<file path="config.mk">
export PLATFORM = asap7
export DESIGN_NAME = aidan_mcnay_trial_div_sequencer_flat
export DESIGN_NICKNAME = d
export VERILOG_FILES = /design/src/rtl/aidan_mcnay_trial_div_sequencer_if.sv /design/src/rtl/aidan_mcnay_trial_div_sequencer.sv /design/src/flat_wrapper.sv
export SDC_FILE = /design/constraint.sdc
export NUM_CORES = 2
export LEC_CHECK = 0
export BUFFER_PORTS_ARGS = -buffer_cell BUFx2_ASAP7_75t_R
export CAP_MARGIN = 15
export CORE_MARGIN = 1
export CORE_UTILIZATION = 47
export CORNER = TC
export CTS_CLUSTER_SIZE = 24
export DETAILED_ROUTE_END_ITERATION = 10
export GPL_ROUTABILITY_DRIVEN = 0
export GPL_TIMING_DRIVEN = 0
export PLACE_DENSITY = 0.76
export SLEW_MARGIN = 40
export SYNTH_ARGS = -nofsm -noshare
export SYNTH_HDL_FRONTEND = slang
export SYNTH_SLANG_ARGS = --single-unit
</file>
<file path="constraint.sdc">
# times in ps, capacitances in fF
create_clock -name clk -period 2560 [get_ports clk]
set_clock_uncertainty 5 [all_clocks]
set_input_delay 256 -clock clk [delete_from_list [all_inputs] [get_ports clk]]
set_output_delay 256 -clock clk [all_outputs]
set_load 10 [all_outputs]
</file>
<file path="src/rtl/aidan_mcnay_trial_div_sequencer_if.sv">
// Handshake bundle between the trial-division sequencer, its request/response
// ports and the shared iterative divider. slave = sequencer side.
interface aidan_mcnay_trial_div_sequencer_if #(
   parameter int nbits = 32
);
   logic             req_val;
   logic             req_rdy;
   logic [nbits-1:0] req_value;

   logic             resp_val;
   logic             resp_rdy;
   logic             resp_is_prime;

   logic [nbits-1:0] div_opa;
   logic [nbits-1:0] div_opb;
   logic             div_istream_val;
   logic             div_istream_rdy;
   logic             div_ostream_val;
   logic             div_ostream_rdy;
   logic [nbits-1:0] div_rem;

   modport slave (
      input  req_val, req_value, resp_rdy, div_istream_rdy, div_ostream_val, div_rem,
      output req_rdy, resp_val, resp_is_prime, div_opa, div_opb,
             div_istream_val, div_ostream_rdy
   );

   modport master (
      output req_val, req_value, resp_rdy, div_istream_rdy, div_ostream_val, div_rem,
      input  req_rdy, resp_val, resp_is_prime, div_opa, div_opb,
             div_istream_val, div_ostream_rdy
   );
endinterface

</file>
<file path="src/rtl/aidan_mcnay_trial_div_sequencer.sv">
// Trial-division sequencer driving a shared divider; returns a prime verdict.
// Define AIDAN_MCNAY_ODD_DIVISOR_EN to skip even divisors after 2.
//
// state | meaning
// IDLE  | waiting for a candidate, req_rdy high
// CHECK | decide: trivially composite, proven prime, or try next divisor
// ISSUE | present value % divisor to the divider
// WAIT  | waiting for the divider remainder
// RESP  | verdict held until consumer takes it
module aidan_mcnay_trial_div_sequencer #(
   parameter int nbits = 32
) (
   input  logic                               clk,
   input  logic                               reset,
   aidan_mcnay_trial_div_sequencer_if.slave   bus,
   output logic                               busy,
   output logic [nbits-1:0]                   div_count
);

   typedef enum logic [2:0] {
      IDLE  = 3'd0,
      CHECK = 3'd1,
      ISSUE = 3'd2,
      WAIT  = 3'd3,
      RESP  = 3'd4
   } state_t;

   state_t           state_r, state_n;
   logic [nbits-1:0] value_r, value_n;
   logic [nbits-1:0] divisor_r, divisor_n;
   logic [nbits-1:0] count_r, count_n;
   logic             prime_r, prime_n;

   logic [2*nbits-1:0] divisor_sq;
   logic               sq_exceeds;
   logic [nbits-1:0]   divisor_next;

   // Double-width square so the exit test is exact for any divisor.
   assign divisor_sq = {{nbits{1'b0}}, divisor_r} * {{nbits{1'b0}}, divisor_r};
   assign sq_exceeds = divisor_sq > {{nbits{1'b0}}, value_r};

`ifdef AIDAN_MCNAY_ODD_DIVISOR_EN
   assign divisor_next = (divisor_r == nbits'(2)) ? nbits'(3) : divisor_r + nbits'(2);
`else
   assign divisor_next = divisor_r + nbits'(1);
`endif

   always_ff @(posedge clk) begin
      if (!reset) begin
         state_r   <= IDLE;
         value_r   <= '0;
         divisor_r <= nbits'(2);
         count_r   <= '0;
         prime_r   <= 1'b0;
      end else begin
         state_r   <= state_n;
         value_r   <= value_n;
         divisor_r <= divisor_n;
         count_r   <= count_n;
         prime_r   <= prime_n;
      end
   end

   always_comb begin
      state_n   = state_r;
      value_n   = value_r;
      divisor_n = divisor_r;
      count_n   = count_r;
      prime_n   = prime_r;

      case (state_r)
         IDLE: begin
            if (bus.req_val) begin
               value_n   = bus.req_value;
               divisor_n = nbits'(2);
               count_n   = '0;
               state_n   = CHECK;
            end
         end
         CHECK: begin
            if (value_r < nbits'(2)) begin
               prime_n = 1'b0;
               state_n = RESP;
            end else if (sq_exceeds) begin
               prime_n = 1'b1;
               state_n = RESP;
            end else begin
               state_n = ISSUE;
            end
         end
         ISSUE: begin
            if (bus.div_istream_rdy) state_n = WAIT;
         end
         WAIT: begin
            if (bus.div_ostream_val) begin
               count_n = (&count_r) ? count_r : count_r + nbits'(1);
               if (bus.div_rem == '0) begin
                  prime_n = 1'b0;
                  state_n = RESP;
               end else begin
                  divisor_n = divisor_next;
                  state_n   = CHECK;
               end
            end
         end
         RESP: begin
            if (bus.resp_rdy) state_n = IDLE;
         end
         default: state_n = IDLE;
      endcase
   end

   assign bus.req_rdy         = (state_r == IDLE);
   assign bus.resp_val        = (state_r == RESP);
   assign bus.resp_is_prime   = prime_r;
   assign bus.div_opa         = value_r;
   assign bus.div_opb         = divisor_r;
   assign bus.div_istream_val = (state_r == ISSUE);
   assign bus.div_ostream_rdy = (state_r == WAIT);
   assign busy                = (state_r != IDLE);
   assign div_count           = count_r;

endmodule

</file>
<file path="src/flat_wrapper.sv">
// flat-port wrapper written by rule: the top's interface ports become plain ports
module aidan_mcnay_trial_div_sequencer_flat 
#(
   parameter int nbits = 32
)
  (clk, reset, busy, div_count, bus_req_val, bus_req_value, bus_resp_rdy, bus_div_istream_rdy, bus_div_ostream_val, bus_div_rem, bus_req_rdy, bus_resp_val, bus_resp_is_prime, bus_div_opa, bus_div_opb, bus_div_istream_val, bus_div_ostream_rdy);
  aidan_mcnay_trial_div_sequencer_if #(.nbits(nbits)) bus_i ();
  input  logic clk;
  input  logic reset;
  output logic busy;
  output logic [nbits-1:0] div_count;
  input wire logic [$bits(bus_i.req_val)-1:0] bus_req_val;
  input wire logic [$bits(bus_i.req_value)-1:0] bus_req_value;
  input wire logic [$bits(bus_i.resp_rdy)-1:0] bus_resp_rdy;
  input wire logic [$bits(bus_i.div_istream_rdy)-1:0] bus_div_istream_rdy;
  input wire logic [$bits(bus_i.div_ostream_val)-1:0] bus_div_ostream_val;
  input wire logic [$bits(bus_i.div_rem)-1:0] bus_div_rem;
  output wire logic [$bits(bus_i.req_rdy)-1:0] bus_req_rdy;
  output wire logic [$bits(bus_i.resp_val)-1:0] bus_resp_val;
  output wire logic [$bits(bus_i.resp_is_prime)-1:0] bus_resp_is_prime;
  output wire logic [$bits(bus_i.div_opa)-1:0] bus_div_opa;
  output wire logic [$bits(bus_i.div_opb)-1:0] bus_div_opb;
  output wire logic [$bits(bus_i.div_istream_val)-1:0] bus_div_istream_val;
  output wire logic [$bits(bus_i.div_ostream_rdy)-1:0] bus_div_ostream_rdy;
  assign bus_i.req_val = bus_req_val;
  assign bus_i.req_value = bus_req_value;
  assign bus_i.resp_rdy = bus_resp_rdy;
  assign bus_i.div_istream_rdy = bus_div_istream_rdy;
  assign bus_i.div_ostream_val = bus_div_ostream_val;
  assign bus_i.div_rem = bus_div_rem;
  assign bus_req_rdy = bus_i.req_rdy;
  assign bus_resp_val = bus_i.resp_val;
  assign bus_resp_is_prime = bus_i.resp_is_prime;
  assign bus_div_opa = bus_i.div_opa;
  assign bus_div_opb = bus_i.div_opb;
  assign bus_div_istream_val = bus_i.div_istream_val;
  assign bus_div_ostream_rdy = bus_i.div_ostream_rdy;
  aidan_mcnay_trial_div_sequencer #(.nbits(nbits)) u_core (.clk(clk), .reset(reset), .bus(bus_i), .busy(busy), .div_count(div_count));
endmodule
</file>
==> impl_metrics.csv <==
group,metric,value,unit
route,wl,14600,µm
route,drcViolationCount,0,
global_route,grt_pass1_vias,37300,
critical_path,required,2610,ps
min_path,hp-class,"reg -> reg",
run_status,status,"completed",
timing,fmax,0.597,GHz
place,dpl.hpwl,12200,µm
place,portBuffers,170,
clock_tree,cts_root_buf,"BUFx8",
yosys,synthAdderAreaFrac,27.9,%
clock_tree,cts_hold_buffers,0,
power_and_ir_drop,total_leakage_power,614,nW
floorplanning,die_w,35.3,µm
clock_tree,clkLatencyLatePin,68,ps
floorplanning,fp.coreArea,0.00109,mm²
clock_tree,cts_buffer_depth,2,
finish,multiInputGateArea,429,µm²
critical_path,reg2reg_setup_slack,884,ps
power_and_ir_drop,power.density,376,mW/mm²
timing,hold_viol_final,0,
critical_path,crit_path_max_fanout,10,
clock_tree,cts_setup_buffers,0,
yosys,ys_types,49,
yosys,yosysWarnings,1,
route,vias_per_cell,7.89,
yosys,synth_xor_area_share,21.9,%
timing,setup_tns,0,ps
timing,relSlewSlack,41.6,%
clock_tree,post_cts_resized,0,
yosys,syn-cell-area,521,µm²
yosys,seq_area_frac_synth,5.60,%
clock_tree,clk_pin_slew,27,ps
route,drtPass1Iterations,5,
floorplanning,die_area,0.00124,mm²
global_route,grt_pass1_wl,21300,µm
route,drt_iter0_markers,1145,
yosys,synth_fp_nets,5253,
critical_path,cp_common_cell,"FAx1",
critical_path,worstSetupEndpointType,"register",
floorplanning,rows,122,
yosys,syn_avg_cell_area,0.112,µm²
yosys,synth_compound_area_share,11.2,%
power_and_ir_drop,ir_drop,0.745,mV
finish,nets,5442,
yosys,syn_inst,4651,
finish,layout-drive-gt1-share,38.9,%
route,drtAntennaViolNets,0,
clock_tree,numCtsBuffers,9,
timing,setup_violations,0,
clock_tree,htreeDepth,3,
critical_path,crit_path_top_delay_cell,"FAx1",
global_route,grt_max_degree,20,
run,cap_viol_max_count,0,
timing,grt_setup_unrepaired,"false",
critical_path,cp_data_arrival_time,1726,ps
floorplanning,die_y,35.3,µm
global_route,grt_overflow,0,
critical_path,crit_type,"reg -> reg",
critical_path,max_stage_delay,109,ps
clock_tree,clkSinkCount,100,
timing,finalCritPeriodShare,65.5,%
critical_path,start_kind,"register",
route,num_vias,40600,
yosys,synth_comb_area_leader,"adder cells",
yosys,ys_ff_latch,100,
clock_tree,cts_tree,"built",
route,wl_per_cell,2.84,µm
floorplanning,io_pins,172,
global_route,grtUsageTotal,14.0,%
floorplanning,initial_core_util,47.6,%
timing,tightest_slew,187,ps
finish,regArea,29.2,µm²
timing,slew_viol_final,0,
yosys,synthSimpleGateAreaFrac,21.4,%
power_and_ir_drop,total_power,0.205,mW
timing,timing.final.crit_period,1676,ps
finish,diodes,0,
finish,area_growth,4.86,%
finish,fillers,5466,
## metal layers
metal	global-route usage (%)	vias up	wire, µm
M4	6.38	679	2510
M2	29.2	22500	4240
M1	-	13500	-
M6	0.235	14	70
M3	28.4	3849	6960
M7	0.211	-	25
M5	4.36	76	807
## where the power goes
part           internal, mW  switching [mW]
logic                0.0387          0.0605
registers            0.0570         0.00764
clock network        0.0183          0.0222
total                 0.114          0.0903
## worst max-delay path, delay by kind of cell, from the launching register on
kind                     cells  cell delay (ps)
adder cells (fa/ha/maj)     11              689
buffers and inverters       10              396
AND/OR/NAND/NOR              7              289
AO/OA/AOI/OAI                6              193
flip-flops                   1               54
XOR/XNOR                     1               20
## final timing paths
check	endpoint	startpoint	cells after the start
setup / recovery	u_core.state_r[1]	u_core.bus.div_opb[2]	35
hold / removal	u_core.div_count[30]	u_core.div_count[30]	1
setup reg to reg	u_core.state_r[1]	u_core.bus.div_opb[2]	35
hold reg to reg	u_core.div_count[30]	u_core.div_count[30]	1
## cells by family after synthesis
kind of cell / after synthesis
buffers and inverters: 1282
AND/OR/NAND/NOR: 1242
adder cells (fa/ha/maj): 813
AO/OA/AOI/OAI: 504
flip-flops: 100
XOR/XNOR: 710
## placed cells by master, fill, tap and decap left out, types with 100 or more instances in the layout
master and instances:
NAND2x1 122, OR2x2 147, XNOR2x2 533, XOR2x2 170
MAJx2 281, DFFHQNx1 100, BUFx2 360, OR3x1 104
AO21x1 129, NOR2x1 501, INVx1 1088, FAx1 532
AND2x2 152
## Yosys cell counts (all sizes together)
cell type,n,area [µm²]
INV,1090,47.7
XNOR2,539,86.5
FA,532,109
NOR2,502,44.0
MAJ,281,36.9
BUF,192,14.5
XOR2,171,27.4
AND2,152,13.3
OR2,147,12.9
AO21,132,11.6
NAND2,122,10.7
OR3,104,9.10
DFFHQN,100,29.2
AND3,99,8.66
OA211,83,9.68
OA21,81,8.27
OAI21,53,6.18
OR4,50,5.10
AOI21,44,5.13
OR5,28,3.27
AO32,23,2.68
AND4,21,2.16
OA33,17,2.48
AO221,15,2.20
AOI211,13,2.27
OA31,10,2.19
AND5,8,0.933
AO22,6,0.816
NOR3,6,0.962
AO31,5,1.17
AOI22,5,0.729
OAI22,5,0.729
OA22,4,0.583
AO211,3,0.700
AOI221,3,0.612
NAND3,3,0.481
AO222,1,0.175
OA222,1,0.175
## stage by stage
stage               utilization, %  cells  instance area [µm²]  hold slack (ps)  setup WS (ps)
finish                        49.9   5151                  546             59.3            884
global route                  49.9   5151                  546             62.7            847
CTS                           49.9   5145                  545             59.1            899
detailed placement            49.6   5129                  542             58.4            902
global placement              49.5   5127                  542             56.9            921
floorplan                        -   4651                  521             52.9           1155
## final cells by class
cell class	instances	area share (%)
Tap cell	306	1.63
Buffer	192	2.65
Sequential cell	100	5.34
Clock buffer	11	0.390
Inverter	1090	8.74
Multi-Input combinational cell	3269	78.6
Clock inverter	5	0.232
Timing Repair Buffer	178	2.38
## state kept, by name (all words and copies together), names as in the netlist
name	count
u_core.bus.div_opa	32
u_core.bus.div_opb	32
u_core.bus.resp_is_prime	1
u_core.div_count	32
u_core.state_r	3
No activity file was read; power rests on OpenSTA's default activity.
